<file path="config.mk">
export PLATFORM = ihp-sg13g2
export DESIGN_NAME = display_source_arbiter
export DESIGN_NICKNAME = d
export VERILOG_FILES = /design/src/rtl/display_source_arbiter_pkg.sv /design/src/rtl/display_source_arbiter_disp_hold_timer.sv /design/src/rtl/display_source_arbiter.sv
export SDC_FILE = /design/constraint.sdc
export NUM_CORES = 1
export LEC_CHECK = 0
export BUFFER_PORTS_ARGS = -buffer_cell sg13g2_buf_2
export CORE_MARGIN = 20
export CORE_UTILIZATION = 45
export CTS_BUF_LIST = sg13g2_buf_4
export DETAILED_ROUTE_END_ITERATION = 8
export GPL_ROUTABILITY_DRIVEN = 0
export HOLD_SLACK_MARGIN = 0.15
export PLACE_DENSITY = 0.72
export SLEW_MARGIN = 0
export SYNTH_ARGS = -nofsm -noshare
export SYNTH_HDL_FRONTEND = slang
export SYNTH_SLANG_ARGS = --single-unit
</file>
<file path="constraint.sdc">
create_clock -name switchClk -period 1.7 [get_ports switchClk]
set_input_delay 0.085 -clock switchClk [delete_from_list [all_inputs] [get_ports switchClk]]
set_output_delay 0.085 -clock switchClk [all_outputs]
set_load 0.005 [all_outputs]
</file>
<file path="src/rtl/display_source_arbiter_pkg.sv">
// display_pkg: the source codes and the arbiter state encoding. They are
// shared with the display driver and the game FSM. The width helper sizes
// the down-counters.
package display_pkg;

  localparam int unsigned VAL_W = 14;

  localparam logic [1:0] SRC_SCORE = 2'd0;
  localparam logic [1:0] SRC_COMBO = 2'd1;
  localparam logic [1:0] SRC_BEST  = 2'd2;

  // State codes match the source codes, so disp_src can be taken straight
  // from the state.
  typedef enum logic [1:0] {
    SHOW_SCORE = 2'd0,
    SHOW_COMBO = 2'd1,
    SHOW_BEST  = 2'd2
  } state_t;

  // Bits needed for a counter that holds 0..n-1. Never returns less than 1.
  function automatic int unsigned cnt_width(input int unsigned n);
    return (n > 1) ? $clog2(n) : 1;
  endfunction

endpackage

</file>
<file path="src/rtl/display_source_arbiter_disp_hold_timer.sv">
// disp_hold_timer: a loadable down-counter that saturates at zero.
// Ports:
//   switchClk  clock
//   rst        synchronous active-high reset (count clears to 0)
//   load       load load_val (load wins over dec)
//   load_val   reload value, W bits
//   dec        decrement when the count is nonzero
//   zero       count == 0
module disp_hold_timer
  import display_pkg::*;
#(
  parameter int unsigned MAX_COUNT = 2000,
  parameter int unsigned W         = cnt_width(MAX_COUNT)
) (
  input  logic         switchClk,
  input  logic         rst,
  input  logic         load,
  input  logic [W-1:0] load_val,
  input  logic         dec,
  output logic         zero
);

  logic [W-1:0] count;

  always_ff @(posedge switchClk) begin
    if (rst)                     count <= '0;
    else if (load)               count <= load_val;
    else if (dec && count != '0) count <= count - W'(1);
  end

  assign zero = (count == '0);

endmodule

</file>
<file path="src/rtl/display_source_arbiter.sv">
// display_source_arbiter: chooses what the 4-digit score display shows.
// There are three sources, listed from highest to lowest priority:
//   best score while over_req is high > transient combo message > live score.
// All outputs are registered and clamped to MAX_VAL.
// Optional feature: define DISPLAY_ARB_BLINK_EN to make the display blink
// during game over.
// Ports:
//   switchClk   display digit-switch clock
//   rst         synchronous active-high reset
//   score       live game score
//   combo_req   1-cycle pulse that requests display of combo_val
//   combo_val   combo count, sampled only when combo_req is high
//   over_req    game-over level; best_val is shown while it is high
//   best_val    best score
//   disp_value  value sent to the 7-segment driver
//   disp_blank  tells the driver to blank all digits
//   disp_src    current source (SRC_SCORE/SRC_COMBO/SRC_BEST)
//   combo_ack   1-cycle pulse for each accepted combo request
module display_source_arbiter
  import display_pkg::*;
#(
  parameter int unsigned HOLD_TICKS  = 2000,
  parameter int unsigned BLINK_TICKS = 250,
  parameter int unsigned MAX_VAL     = 9999
) (
  input  logic             switchClk,
  input  logic             rst,
  input  logic [VAL_W-1:0] score,
  input  logic             combo_req,
  input  logic [VAL_W-1:0] combo_val,
  input  logic             over_req,
  input  logic [VAL_W-1:0] best_val,
  output logic [VAL_W-1:0] disp_value,
  output logic             disp_blank,
  output logic [1:0]       disp_src,
  output logic             combo_ack
);

  localparam int unsigned HOLD_W = cnt_width(HOLD_TICKS);
  localparam logic [HOLD_W-1:0] HOLD_LOAD = HOLD_W'(HOLD_TICKS - 1);

  function automatic logic [VAL_W-1:0] clamp(input logic [VAL_W-1:0] v);
    return (v > VAL_W'(MAX_VAL)) ? VAL_W'(MAX_VAL) : v;
  endfunction

  state_t           state_q, state_d;
  logic             accept;
  logic             hold_dec, hold_zero;
  logic [VAL_W-1:0] value_d;

  always_comb begin
    state_d = state_q;
    accept  = 1'b0;
    unique case (state_q)
      SHOW_SCORE: begin
        if (over_req) state_d = SHOW_BEST;
        else if (combo_req) begin
          accept  = 1'b1;
          state_d = SHOW_COMBO;
        end
      end
      SHOW_COMBO: begin
        if (over_req)       state_d = SHOW_BEST;
        else if (combo_req) accept  = 1'b1;
        else if (hold_zero) state_d = SHOW_SCORE;
      end
      SHOW_BEST: begin
        if (!over_req) state_d = SHOW_SCORE;
      end
      default: state_d = SHOW_SCORE;
    endcase
  end

  // The output register is loaded from the next state. This makes disp_src
  // and disp_value refer to the same source on every cycle. While a combo is
  // held, disp_value keeps its own value, so it acts as the combo latch.
  always_comb begin
    value_d = clamp(score);
    unique case (state_d)
      SHOW_BEST:  value_d = clamp(best_val);
      SHOW_COMBO: value_d = accept ? clamp(combo_val) : disp_value;
      default:    value_d = clamp(score);
    endcase
  end

  assign hold_dec = (state_q == SHOW_COMBO) && (state_d == SHOW_COMBO) && !accept;

  disp_hold_timer #(
    .MAX_COUNT (HOLD_TICKS),
    .W         (HOLD_W)
  ) u_hold (
    .switchClk (switchClk),
    .rst       (rst),
    .load      (accept),
    .load_val  (HOLD_LOAD),
    .dec       (hold_dec),
    .zero      (hold_zero)
  );

  always_ff @(posedge switchClk) begin
    if (rst) begin
      state_q    <= SHOW_SCORE;
      disp_value <= '0;
      disp_src   <= SRC_SCORE;
      combo_ack  <= 1'b0;
    end else begin
      state_q    <= state_d;
      disp_value <= value_d;
      disp_src   <= state_d;
      combo_ack  <= accept;
    end
  end

`ifdef DISPLAY_ARB_BLINK_EN
  localparam int unsigned BLINK_W = cnt_width(BLINK_TICKS);
  localparam logic [BLINK_W-1:0] BLINK_LOAD = BLINK_W'(BLINK_TICKS - 1);

  logic in_best, enter_best, blink_zero, blink_load;

  assign in_best    = (state_q == SHOW_BEST) && (state_d == SHOW_BEST);
  assign enter_best = (state_q != SHOW_BEST) && (state_d == SHOW_BEST);
  // The counter restarts on entry and at each half-period boundary. The
  // blank output toggles when the counter reaches zero.
  assign blink_load = enter_best || (in_best && blink_zero);

  disp_hold_timer #(
    .MAX_COUNT (BLINK_TICKS),
    .W         (BLINK_W)
  ) u_blink (
    .switchClk (switchClk),
    .rst       (rst),
    .load      (blink_load),
    .load_val  (BLINK_LOAD),
    .dec       (in_best),
    .zero      (blink_zero)
  );

  always_ff @(posedge switchClk) begin
    if (rst || !in_best) disp_blank <= 1'b0;
    else if (blink_zero) disp_blank <= ~disp_blank;
  end
`else
  logic unused_blink_cfg;
  assign unused_blink_cfg = ^BLINK_TICKS;
  assign disp_blank = 1'b0;
`endif

endmodule

</file>
## After elaboration in Yosys (flattened, before gate mapping)

Cells that the tools add are included.

- Bits in registers: 28
- Word-level logic and storage cells: 41

- Eq/ne operators: 5
- Reduce and logical (&&, ||, !) cells: 10
- Add/sub/neg operators: 1
- Muxes and demuxes: 17
- $lt $le $gt $ge: 3

Operators by type and width:

| operator | count |
|---|---|
| $mux W14 | 4 |
| $gt A14 B14 Y1 const B | 3 |
| $pmux W14 S2 | 1 |
| $mux W11 | 2 |
| $mux W2 | 6 |
| $logic_not A11 Y1 | 1 |
| $reduce_bool A11 Y1 | 1 |
| $sub A11 B1 Y11 const B | 1 |
| $pmux W2 S3 | 1 |
| $eq A2 B1 Y1 const B | 2 |
| $eq A2 B2 Y1 const B | 2 |
| $reduce_or A2 Y1 | 2 |
| $logic_and A1 B1 Y1 | 3 |
| $mux W1 | 3 |
| $logic_not A2 Y1 | 1 |
| $ne A2 B2 Y1 const B | 1 |
| $reduce_bool A2 Y1 | 1 |
| $logic_not A1 Y1 | 1 |

## Longest topological paths before layout

Gate-level depths: netlist (run 1).

- Depth in word-level cells: 11
- Gate-level depth with buffers: 8
- Gate-level depth less buffers: 5

## By module

From an unflattened synthesis (run 1), not the netlist that was laid out.

- Cells, all modules: 230
- Area total of the unflattened synthesis: 3,332.6 µm²

Modules (own cells, without submodules):

| module | cells an instance | seq. area each (µm²) | instances | area an instance (µm²) |
|---|---|---|---|---|
| display_source_arbiter | 139 | 832.8 | 1 | 2,048.0 |
| disp_hold_timer | 91 | 538.9 | 1 | 1,284.6 |

## Least setup slack after synthesis (run 1)

OpenSTA, ideal clock, no wires.

- Path type: register to register
- From: reg u_hold.count[0]
- To: reg disp_value[11]
- Cell stages (with the launch flop): 8
- Library setup time: 0.139 ns
- Setup slack: 0.541 ns
- Required time: 1.561 ns
- Arrival: 1.021 ns
- Path buffers: 3
- Cells stage by stage: dfrbpq_1 -> nor3_2 -> nand4_1 -> buf_2 -> and2_1 -> buf_2 -> buf_4 -> a221oi_1

- Longest elaborated chain between the ends: 7
- Elaborated cells between the ends (all ways): 9
- Classes of those cells: 3 x eq/ne; 5 x mux; 1 x reduce/logical

RTL lines:

| element | RTL line | RTL |
|---|---|---|
| start, declared | display_source_arbiter_disp_hold_timer.sv:23 | `logic [W-1:0] count;` |
| start signal, assigned | display_source_arbiter_disp_hold_timer.sv:27 | `else if (load) count <= load_val;` |
| start signal, assigned | display_source_arbiter_disp_hold_timer.sv:28 | `else if (dec && count != '0) count <= count - W'(1);` |
| $logic_not A11 Y1 * | display_source_arbiter_disp_hold_timer.sv:31 | `assign zero = (count == '0);` |
| $mux W2 * | display_source_arbiter.sv:65 | `else if (hold_zero) state_d = SHOW_SCORE;` |
| $mux W2 * | display_source_arbiter.sv:64 | `else if (combo_req) accept = 1'b1;` |
| $mux W2 * | display_source_arbiter.sv:63 | `if (over_req) state_d = SHOW_BEST;` |
| $pmux W2 S3 * | display_source_arbiter.sv:54 | `unique case (state_q)` |
| $eq A2 B1 Y1 / $eq A2 B2 Y1 (equally long branches) | display_source_arbiter.sv:79 | `unique case (state_d)` |
| $pmux W14 S2 / $ne A2 B2 Y1 (equally long branches) | - |  |
| end signal, assigned | display_source_arbiter.sv:108 | `disp_value <= value_d;` |
| end, declared | display_source_arbiter.sv:33 | `output logic [VAL_W-1:0] disp_value,` |

Mark *: on every way between the ends. The rest lies on a longest branch, timed or not.
A chain may end at the register's enable or synchronous reset.

## Worst setup path in the final report (run 1)

- From: in over_req
- To: reg disp_value[10]

- Longest elaborated chain between the ends: 4
- Elaborated cells between the ends (all ways): 10
- Classes of those cells: 3 x eq/ne; 7 x mux

RTL lines:

| element | RTL line | RTL |
|---|---|---|
| start, declared | display_source_arbiter.sv:31 | `input logic over_req,` |
| $mux W2, on equally long branches | display_source_arbiter.sv:68, display_source_arbiter.sv:56, display_source_arbiter.sv:63 |  |
| $pmux W2 S3 | display_source_arbiter.sv:54 |  |
| $eq A2 B1 Y1 / $eq A2 B2 Y1 (equally long branches) | display_source_arbiter.sv:79 |  |
| $pmux W14 S2 / $ne A2 B2 Y1 (equally long branches) | - |  |

Several ways; a longest one is shown, not always the timed one.

==> impl_summary.txt, run 1 <==
----------------------------------------------------
[Run status]
  Run status ... completed

[Power]
  Part of the power in combinational logic ... 0.171
  Worst supply voltage drop on vdd ... 0.003212 V
  Sw power ... 0.2775 mW
  Total power consumption of the routed design ... 1.449 mW
  Sw Ratio ... 0.1915
  Clock group share of total power ... 0.168
  Static Leakage ... 167.3 nW
  Reg power frac ... 0.661
  PD cells ... 339.2 nW/um^2
  Cell internal pwr ... 1.171 mW

[Setup path]
  Worst Path Class, Setup ... input pin to flop
  Buffering stage count on the worst path with inverters included ... 3
  Worst reg2reg setup slack ... 120 ps
  Cell family contributing the most delay on the critical path ... buffers and inverters
  Element type at the critical path end ... flop
  Kind of launch point of the worst setup path ... input pin
  Crit-path max FO ... 8
  Chain of cells forming the critical path ... dlygate4sd3_1 > buf_2 > or2_1 > nor3_2 > and2_1 > a21oi_1 > and4_1 > dlygate4sd3_1
  Standard cell with the maximum stage delay on the critical path ... sg13g2_dlygate4sd3_1
  Most common cell type on the critical path ... sg13g2_dlygate4sd3_1
  Arrival time reported for the critical path endpoint ... 1680 ps
  Endpoint of the worst-slack reg-to-reg timing path ... disp_value[10]$_SDFFE_PP0P_
  Number of cell instances on the worst register-to-register path ... 6
  Reg-to-Reg Start ... u_hold.count[0]$_SDFFE_PP0P_
  Highest cell delay on the worst timing path ... 370 ps
  Data required time of the critical path ... 1790 ps

[GRT]
  Overflow after GRT ... 0
  Largest net degree at the start of global routing ... 9
  Initial antenna violation count ... 0
  Global Route Usage Sum ... 0.06856
  Number of global-route vias before repair ... 1,936
  Global-route wire length before repair ... 12,100 microns

[Layout]
  Relative area change from synthesis to final layout ... 32.55%
  Sequential cell area in the final layout ... 1372 sq um
  Most used cells in the layout excluding fill and tap cells ... 62 x sg13g2_buf_2, 28 x sg13g2_dfrbpq_1, 28 x sg13g2_tiehi
  Total number of nets in the final design ... 378
  Count of non-filler cells in the finished layout ... 330
  Filler Cell Count ... 366
  Antenna diode count ... 0
  Multi-input combinational cell area ... 1647 sq um
  Ratio of cells with drive above 1 in the final layout ... 0.2121
  Most common cell after layout, fill and taps aside ... sg13g2_buf_2

[STA]
  Unrepaired setup endpoints after global routing ... no
  Final worst-path cycle share ... 0.9400
  Setup-violating endpoint count in the final report ... 0
  Fin. Hold Viols ... 0
  Worst-case headroom to the max-slew limit ... 0.8614
  Fin crit period ... 1598 ps
  Final Skew ... 8.709 ps
  Max Clk Rate ... 0.6258 GHz
  Max-fanout violation count ... 0
  Pin slew with the least headroom to its limit ... 347.4 ps
  Final max-slew violation count ... 0
  Setup TNS ... 0 ps

[Logic synthesis]
  Top post-synthesis cells by area ... sg13g2_dfrbpq_1 43%, sg13g2_a21oi_1 6.2%, sg13g2_nor2_1 5.0%
  Count of different cell masters after synthesis ... 29
  Portion of synthesized cell area occupied by the leading cell type ... 0.4257
  Sequential area share after synthesis ... 0.4257
  Yosys reg bits ... 28
  Post-synth top area cell ... sg13g2_dfrbpq_1
  Cells after synthesis ... 222
  Average cell area after synthesis ... 14.52 sq um
  Main synth FF type ... sg13g2_dfrbpq_1
  Total standard cell area after synthesis ... 3222 sq um
  YS warnings ... 1

[Routing]
  TritonRoute pass-1 iters ... 4
  Metal4 routed wirelength ... 151 microns
  Post-route ant nets ... 0
  Total via count in the routed design ... 1,855
  Routed length on Metal3 ... 3427 microns
  DRC errors left ... 0
  Total routed wirelength ... 7691 microns
  Wire length on Metal2 ... 4112 microns
  Detailed Route Iter0 Violations ... 101
  Number of vias per cell after detailed routing ... 5.621
  Mean routed wirelength per cell ... 23.31 microns

[Floorplanning]
  # rows ... 21
  Chip width ... 124.6 microns
  Area of the die ... 15,530 sq um
  Die outline height ... 124.6 microns
  Core footprint ... 6668 sq um
  Number of tapcells ... 0
  Initial core utilization ... 0.4833
  Number of ports placed on the die boundary ... 64

[Clock tree]
  Number of buffers on the longest clock path ... 2
  Clock buffer count from CTS ... 5
  Clock latency reported for the late side of the worst-skew pair ... 200 ps
  Clk slew on worst S/H paths ... 50 ps
  CTS tree ... done
  Number of levels in the clock H-tree ... 2
  Clock Tree Root ... sg13g2_buf_4
  Clock sink count ... 28

[Placed design]
  Number of port buffers ... 62
  Cell Count Post-Placement ... 310
  Post-detailed-placement half-perimeter wirelength ... 6380 microns

[Min path]
  Min-delay worst type ... input pin to flop
  HP Start ... combo_val[9]
  Worst Hold Path EP ... disp_value[9]$_SDFFE_PP0P_
  Hold depth ... 3

[Flow run]
  Max capacitance violation total ... 0

----------------------------------------------------
[registers in the layout (all words and copies together) (netlist names)]
name          count
disp_value       14
u_hold.count     11
combo_ack         1
state_q           2
[final cells by class]
type                            count  share of cell area
Clock buffer                        5             0.01699
Multi-Input combinational cell    163              0.3857
Timing Repair Buffer               87              0.2039
Tie cell                           29             0.04928
Sequential cell                    28              0.3212
Inverter                           18             0.02294
[power by group through the flow]
| stage | sequential, mW | clock, mW | combinational, mW |
|---|---|---|---|
| floorplan | 0.966 | 0 | 0.128 |
| global placement | 0.968 | 0 | 0.221 |
| detailed placement | 0.969 | 0 | 0.224 |
| CTS | 0.957 | 0.252 | 0.245 |
| global route | 0.959 | 0.270 | 0.275 |
| finish | 0.957 | 0.244 | 0.248 |
[metrics by stage]
step | hold WS, ps | worst slack, ps | area, sq um | util
2_1_floorplan | 200.5 | 540.6 | 3418 | -
3_3_place_gp | 262.8 | 382.1 | 3963 | 0.5943
3_5_place_dp | 270.6 | 325.4 | 3963 | 0.5943
4_1_cts | 150.1 | 92.55 | 4264 | 0.6395
5_1_grt | 156.0 | 17.77 | 4271 | 0.6405
6_report | 152.2 | 102.0 | 4271 | 0.6405
[cell families (layout without fill, tap and decap cells)]
kind of cell | count (synthesis) | count (layout) | share of synthesized area
mux | 1 | 1 | 0.005631
simple gates | 101 | 101 | 0.3058
buf+inv | 29 | 110 | 0.05857
flops | 28 | 28 | 0.4257
other cells | 2 | 29 | 0.004505
xor+xnor | 1 | 1 | 0.004505
compound gates | 60 | 60 | 0.1953
[cell usage after synthesis, types with 2 or more instances]
cell type,count
sg13g2_nor4_1,6
sg13g2_nand2b_1,7
sg13g2_inv_1,18
sg13g2_and3_1,4
sg13g2_buf_2,2
sg13g2_and2_1,5
sg13g2_buf_1,8
sg13g2_a22oi_1,13
sg13g2_nand3b_1,8
sg13g2_and4_1,5
sg13g2_or2_1,7
sg13g2_a21o_1,2
sg13g2_dfrbpq_1,28
sg13g2_nand3_1,5
sg13g2_or4_1,2
sg13g2_nor3_1,7
sg13g2_nor3_2,3
sg13g2_nand4_1,4
sg13g2_nand2_1,7
sg13g2_nor2_1,22
sg13g2_a21oi_1,22
sg13g2_a221oi_1,10
sg13g2_o21ai_1,13
sg13g2_nor2b_1,9
[worst max-delay path by stage]
| stage | slack, ps | cells past startpoint | endpoint | start |
|---|---|---|---|---|
| floorplan | 540 | 7 | disp_value[11]$_SDFFE_PP0P_ | u_hold.count[0]$_SDFFE_PP0P_ |
| global placement | 380 | 6 | u_hold.count[7]$_SDFFE_PP0P_ | u_hold.count[0]$_SDFFE_PP0P_ |
| detailed placement | 330 | 5 | disp_value[4]$_SDFFE_PP0P_ | u_hold.count[0]$_SDFFE_PP0P_ |
| CTS | 90 | 6 | disp_value[10]$_SDFFE_PP0P_ | u_hold.count[0]$_SDFFE_PP0P_ |
| global route | 20 | 6 | disp_value[10]$_SDFFE_PP0P_ | u_hold.count[0]$_SDFFE_PP0P_ |
| finish | 100 | 8 | disp_value[10]$_SDFFE_PP0P_ | over_req |
[metal layers]
metal | vias up | track usage | part of all wire
Metal4 | 0 | 0 | 0.020
Metal5 | - | 0 | 0
Metal2 | 818 | 0.1722 | 0.53
Metal1 | 1007 | - | -
Metal3 | 30 | 0.1097 | 0.45
[tightest hold or removal path: stages]
cell           delay, ps
sg13g2_buf_2          60
sg13g2_or2_1         100
sg13g2_and4_1         70
[what timing repair did]
item	CTS	global route
hold buffers	14	0
resized for setup	0	0
setup buffers	0	1
hold endpoints to repair	13	0
setup endpoints to repair	0	1
Note: power is estimated with default switching activity, not from simulation.
==> inputs of run 2 (changes only) <==
--- a/config.mk
+++ b/config.mk
@@ -12,7 +12,7 @@
 export DETAILED_ROUTE_END_ITERATION = 8
 export GPL_ROUTABILITY_DRIVEN = 0
 export HOLD_SLACK_MARGIN = 0.15
-export PLACE_DENSITY = 0.72
+export PLACE_DENSITY = 0.75
 export SLEW_MARGIN = 0
 export SYNTH_ARGS = -nofsm -noshare
 export SYNTH_HDL_FRONTEND = slang
==> constraint.sdc (replaced) <==
create_clock -name switchClk -period 1.37 [get_ports switchClk]
set_input_delay 0.0685 -clock switchClk [delete_from_list [all_inputs] [get_ports switchClk]]
set_output_delay 0.0685 -clock switchClk [all_outputs]
set_load 0.005 [all_outputs]
==> impl_summary.txt, run 2 (synthesized netlist as in run 1, its figures left out) <==
----------------------------------------------------
[Layout]
  Top register by number of flip-flops ... disp_value
  Filler Cell Count ... 341
  Ratio of cells with drive above 1 in the final layout ... 0.2299
  Post-layout utilization of the core ... 0.6743
  Antenna diode count ... 0
  Most common cell after layout, fill and taps aside ... sg13g2_buf_2
  Total number of nets in the final design ... 396
  Relative area change from synthesis to final layout ... 39.53%
  Biggest regs ... disp_value (14), u_hold.count (11), state_q (2)
  Most used cells in the layout excluding fill and tap cells ... 67 x sg13g2_buf_2, 28 x sg13g2_dfrbpq_1, 28 x sg13g2_tiehi
  Number of flip-flops in the largest register ... 14

[Flow run]
  Max capacitance violation total ... 0

[Routing]
  Detailed Route Iter0 Violations ... 143
  Wire length on Metal2 ... 4371 microns
  Routed length on Metal3 ... 3570 microns
  TritonRoute pass-1 iters ... 4
  Mean routed wirelength per cell ... 24.11 microns
  Number of vias per cell after detailed routing ... 5.922
  Metal4 routed wirelength ... 451 microns
  DRC errors left ... 0
  Post-route ant nets ... 0
  Total routed wirelength ... 8392 microns
  Total via count in the routed design ... 2,061

[Min path]
  Worst Hold Path EP ... disp_value[13]$_SDFFE_PP0P_
  HP Start ... combo_val[13]
  Min-delay worst type ... input pin to flop
  Hold depth ... 3

[Setup path]
  Kind of launch point of the worst setup path ... input pin
  Arrival time reported for the critical path endpoint ... 1340 ps
  Reg-to-Reg Start ... u_hold.count[0]$_SDFFE_PP0P_
  Worst reg2reg setup slack ... 100 ps
  Number of cell instances on the worst register-to-register path ... 8
  Highest cell delay on the worst timing path ... 370 ps
  Crit-path max FO ... 8
  Element type at the critical path end ... flop
  Endpoint of the worst-slack reg-to-reg timing path ... u_hold.count[6]$_SDFFE_PP0P_
  Data required time of the critical path ... 1430 ps
  Most common cell type on the critical path ... sg13g2_buf_2
  Standard cell with the maximum stage delay on the critical path ... sg13g2_dlygate4sd3_1
  Chain of cells forming the critical path ... dlygate4sd3_1 > buf_2 > or2_1 > nor3_2 > and2_1 > buf_2 > o21ai_1 > a221oi_1
  Worst Path Class, Setup ... input pin to flop

[Placed design]
  Number of port buffers ... 62
  Post-detailed-placement half-perimeter wirelength ... 6474 microns

[Clock tree]
  Number of buffers on the longest clock path ... 2
  Clock Tree Root ... sg13g2_buf_4
  CTS tree ... done
  Clk slew on worst S/H paths ... 50 ps
  Clock sink count ... 28
  Clock latency reported for the late side of the worst-skew pair ... 200 ps
  Clock buffer count from CTS ... 5
  Number of levels in the clock H-tree ... 2

[Floorplanning]
  Initial core utilization ... 0.4833
  Area of the die ... 15,530 sq um
  # rows ... 21
  Number of ports placed on the die boundary ... 64
  Die outline height ... 124.6 microns
  Core footprint ... 6668 sq um
  Chip width ... 124.6 microns
  Number of tapcells ... 0

[GRT]
  Number of global-route vias before repair ... 1,978
  Overflow after GRT ... 0
  Initial antenna violation count ... 0
  Global Route Usage Sum ... 0.07468
  Global-route wire length before repair ... 12,920 microns
  Largest net degree at the start of global routing ... 9

[STA]
  Setup TNS ... 0 ps
  Setup-violating endpoint count in the final report ... 0
  Final Skew ... 5.961 ps
  Fin. Hold Viols ... 0
  Final max-slew violation count ... 0
  Fin crit period ... 1287 ps
  Worst-case headroom to the max-slew limit ... 0.9113
  Pin slew with the least headroom to its limit ... 222.3 ps
  Max Clk Rate ... 0.7770 GHz
  Unrepaired setup endpoints after global routing ... no
  Final worst-path cycle share ... 0.9394
  Max-fanout violation count ... 0

[Power]
  Worst supply voltage drop on vdd ... 0.003382 V
  PD cells ... 407.1 nW/um^2
  Static Leakage ... 162.5 nW

[Run status]
  Run status ... completed

----------------------------------------------------
==> run 2: what timing repair did <==
item	CTS	global route
setup endpoints to repair	0	17
hold endpoints to repair	18	0
gates resized for setup	0	6
hold buffers	20	0
setup buffers	0	8
==> run 2: layout make-up <==
type | count | area [sq um] | share of cell area
inverters | 18 | 97.98 | 0.02179
clock buffers | 5 | 72.58 | 0.01614
repair buffers | 105 | 1072 | 0.2385
flip-flops and latches | 28 | 1372 | 0.3051
multi-input cells | 163 | 1671 | 0.3717
tie cells | 29 | 210.5 | 0.04681
==> run 2: through the flow <==
step	hold WS [ps]	power (mW)	cells	setup WS (ps)	instance area, sq um
4_1_cts	153.5	1.822	340	10.64	4407
6_report	157.0	1.830	348	83.03	4496
3_3_place_gp	244.4	1.478	315	99.29	4008
2_1_floorplan	184.0	1.358	249	210.6	3418
3_5_place_dp	256.1	1.485	315	24.10	4008
5_1_grt	152.1	1.906	348	4.610	4496
==> run 2: where the power goes <==
part | internal (mW) | total [mW] | switching, mW
Combinational | 0.170 | 0.334 | 0.165
Sequential | 1.17 | 1.19 | 0.0241
Clock | 0.135 | 0.306 | 0.171
==> run 2: worst max-delay path, delay by kind of cell <==
family	cells	cell delay, ps
compound gates	2	220
buf+inv	3	640
simple gates	3	420
==> run 2: worst max path at each step <==
stage | startpoint | endpoint | slack (ps) | cells after the start
floorplan | u_hold.count[0]$_SDFFE_PP0P_ | disp_value[11]$_SDFFE_PP0P_ | 210 | 7
global placement | u_hold.count[6]$_SDFFE_PP0P_ | disp_value[4]$_SDFFE_PP0P_ | 100 | 5
detailed placement | u_hold.count[3]$_SDFFE_PP0P_ | disp_value[7]$_SDFFE_PP0P_ | 20 | 5
CTS | u_hold.count[3]$_SDFFE_PP0P_ | disp_value[7]$_SDFFE_PP0P_ | 10 | 5
global route | over_req | disp_value[11]$_SDFFE_PP0P_ | 5 | 8
finish | over_req | disp_value[11]$_SDFFE_PP0P_ | 80 | 8
==> run 2: layer usage <==
| metal | part of all wire | global-route usage |
|---|---|---|
| Metal5 | 0 | 0 |
| Metal4 | 0.054 | 0.001806 |
| Metal3 | 0.43 | 0.1127 |
| Metal2 | 0.52 | 0.1948 |
==> inputs of run 3 (changes only) <==
--- a/config.mk
+++ b/config.mk
@@ -6,13 +6,15 @@
 export NUM_CORES = 1
 export LEC_CHECK = 0
 export BUFFER_PORTS_ARGS = -buffer_cell sg13g2_buf_2
+export CELL_PAD_IN_SITES_DETAIL_PLACEMENT = 1
+export CELL_PAD_IN_SITES_GLOBAL_PLACEMENT = 1
 export CORE_MARGIN = 20
-export CORE_UTILIZATION = 45
+export CORE_UTILIZATION = 36
 export CTS_BUF_LIST = sg13g2_buf_4
 export DETAILED_ROUTE_END_ITERATION = 8
 export GPL_ROUTABILITY_DRIVEN = 0
 export HOLD_SLACK_MARGIN = 0.15
-export PLACE_DENSITY = 0.75
+export PLACE_DENSITY_LB_ADDON = 0.1
 export SLEW_MARGIN = 0
 export SYNTH_ARGS = -nofsm -noshare
 export SYNTH_HDL_FRONTEND = slang
==> impl_summary.txt, run 3 (synthesized netlist as in run 1, its figures left out) <==
----------------------------------------------------
[Clock tree]
  Clock Tree Root ... sg13g2_buf_4
  Clock latency reported for the late side of the worst-skew pair ... 200 ps
  Number of levels in the clock H-tree ... 2
  Clk slew on worst S/H paths ... 50 ps
  Clock buffer count from CTS ... 5
  Clock sink count ... 28
  CTS tree ... done
  Number of buffers on the longest clock path ... 2

[STA]
  Max-fanout violation count ... 0
  Worst setup slack after layout ... 42.34 ps
  Final worst-path cycle share ... 0.9691
  Fin crit period ... 1328 ps
  Worst-case headroom to the max-slew limit ... 0.8932
  Max Clk Rate ... 0.7532 GHz
  Setup TNS ... 0 ps
  Pin slew with the least headroom to its limit ... 267.7 ps
  Fin. Hold Viols ... 0
  Final max-slew violation count ... 0
  Final Skew ... 5.505 ps
  Setup-violating endpoint count in the final report ... 0
  WHS ... 172.7 ps

[Setup path]
  Kind of launch point of the worst setup path ... input pin
  Data required time of the critical path ... 1430 ps
  Element type at the critical path end ... flop
  Arrival time reported for the critical path endpoint ... 1390 ps
  Crit-path max FO ... 7
  Worst Path Class, Setup ... input pin to flop

[Layout]
  Ratio of cells with drive above 1 in the final layout ... 0.2286
  Count of non-filler cells in the finished layout ... 350
  Antenna diode count ... 0
  Relative area change from synthesis to final layout ... 40.48%
  Post-Layout Inst Area ... 4527 sq um
  Number of flip-flops in the largest register ... 14
  Most used cells in the layout excluding fill and tap cells ... 67 x sg13g2_buf_2, 28 x sg13g2_dfrbpq_1, 28 x sg13g2_tiehi
  Biggest regs ... disp_value (14), u_hold.count (11), state_q (2)
  Top register by number of flip-flops ... disp_value
  Most common cell after layout, fill and taps aside ... sg13g2_buf_2
  Post-layout utilization of the core ... 0.5304
  Total number of nets in the final design ... 398

[Floorplanning]
  Initial core utilization ... 0.3776
  Chip width ... 134.6 microns
  Area of the die ... 18,120 sq um
  # rows ... 24
  Core footprint ... 8535 sq um
  Number of ports placed on the die boundary ... 64
  Die outline height ... 134.6 microns
  Number of tapcells ... 0

[Routing]
  Total routed wirelength ... 9507 microns
  Wire length on Metal2 ... 5509 microns
  Metal4 routed wirelength ... 299 microns
  Post-route ant nets ... 0
  DRC errors left ... 0
  Number of vias per cell after detailed routing ... 5.689
  Detailed Route Iter0 Violations ... 120
  Total via count in the routed design ... 1,991
  TritonRoute pass-1 iters ... 4
  Mean routed wirelength per cell ... 27.16 microns
  Highest routing layer actually used ... Metal4
  Routed length on Metal3 ... 3698 microns

[Min path]
  Min-delay worst type ... input pin to flop

[Power]
  Total power consumption of the routed design ... 1.853 mW
  Static Leakage ... 238.6 nW
  Worst supply voltage drop on vdd ... 0.004506 V
  PD cells ... 409.3 nW/um^2

[GRT]
  Global-route wire length before repair ... 14,430 microns
  Overflow after GRT ... 0
  Global Route Usage Sum ... 0.07302
  Largest net degree at the start of global routing ... 9
  Initial antenna violation count ... 0
  Number of global-route vias before repair ... 2,179

[Placed design]
  Cell Count Post-Placement ... 317
  Setup slack after placement ... 54.13 ps
  Post-detailed-placement half-perimeter wirelength ... 7228 microns
  Placement-stage cell area ... 4017 sq um
  Number of port buffers ... 62

[Run status]
  Run status ... completed

[Flow run]
  Max capacitance violation total ... 0

----------------------------------------------------
==> run 3: cell types whose count changed in the layout (fill, tap and decap cells not counted) <==
cell                  delta
sg13g2_nor4_2            -1
sg13g2_and2_1            -1
sg13g2_dlygate4sd3_1     +3
sg13g2_a21oi_1           -1
sg13g2_nor4_1            +1
sg13g2_a21oi_2           +1
sg13g2_and2_2            +1
sg13g2_buf_4             -1
==> run 3: layout make-up <==
cell class | instances | area [sq um]
Clock buffer | 5 | 72.58
Fill cell | 620 | 4008
Inverter | 18 | 97.98
Multi-Input combinational cell | 163 | 1667
Sequential cell | 28 | 1372
Tie cell | 29 | 210.5
Timing Repair Buffer | 107 | 1107
==> run 3: path summary, 6_finish.rpt <==
path / from / to / slack [ps] / depth (start not counted)
worst max-delay path: over_req / u_hold.count[4]$_SDFFE_PP0P_ / 40 / 8
worst min-delay path: best_val[1] / disp_value[1]$_SDFFE_PP0P_ / 170 / 4
worst max register to register: u_hold.count[6]$_SDFFE_PP0P_ / disp_value[4]$_SDFFE_PP0P_ / 80 / 7
worst min register to register: disp_value[5]$_SDFFE_PP0P_ / disp_value[5]$_SDFFE_PP0P_ / 310 / 2
==> run 3: metal layers <==
metal,global-route usage,vias to the layer above
Metal5,0,-
Metal4,0.003701,0
Metal3,0.1075,40
Metal2,0.1922,897
Metal1,-,1054
==> run 3: power by group <==
part           total, mW  internal (mW)  switching, mW
Combinational      0.351          0.175          0.176
Clock              0.314          0.135          0.179
Sequential          1.19           1.16         0.0223
==> run 3: what timing repair did <==
item,CTS,global route
endpoints found under the setup margin,0,22
setup buffers,0,5
gates resized for setup,0,7
endpoints found under the hold margin,15,0
hold buffers,23,0
==> run 3: worst max-delay path: stages <==
cell                  delay (ps)
sg13g2_dlygate4sd3_1         370
sg13g2_buf_2                 100
sg13g2_or2_1                 140
sg13g2_nor3_2                 90
sg13g2_buf_1                 180
sg13g2_nand4_1               190
sg13g2_buf_1                 120
sg13g2_a221oi_1              120
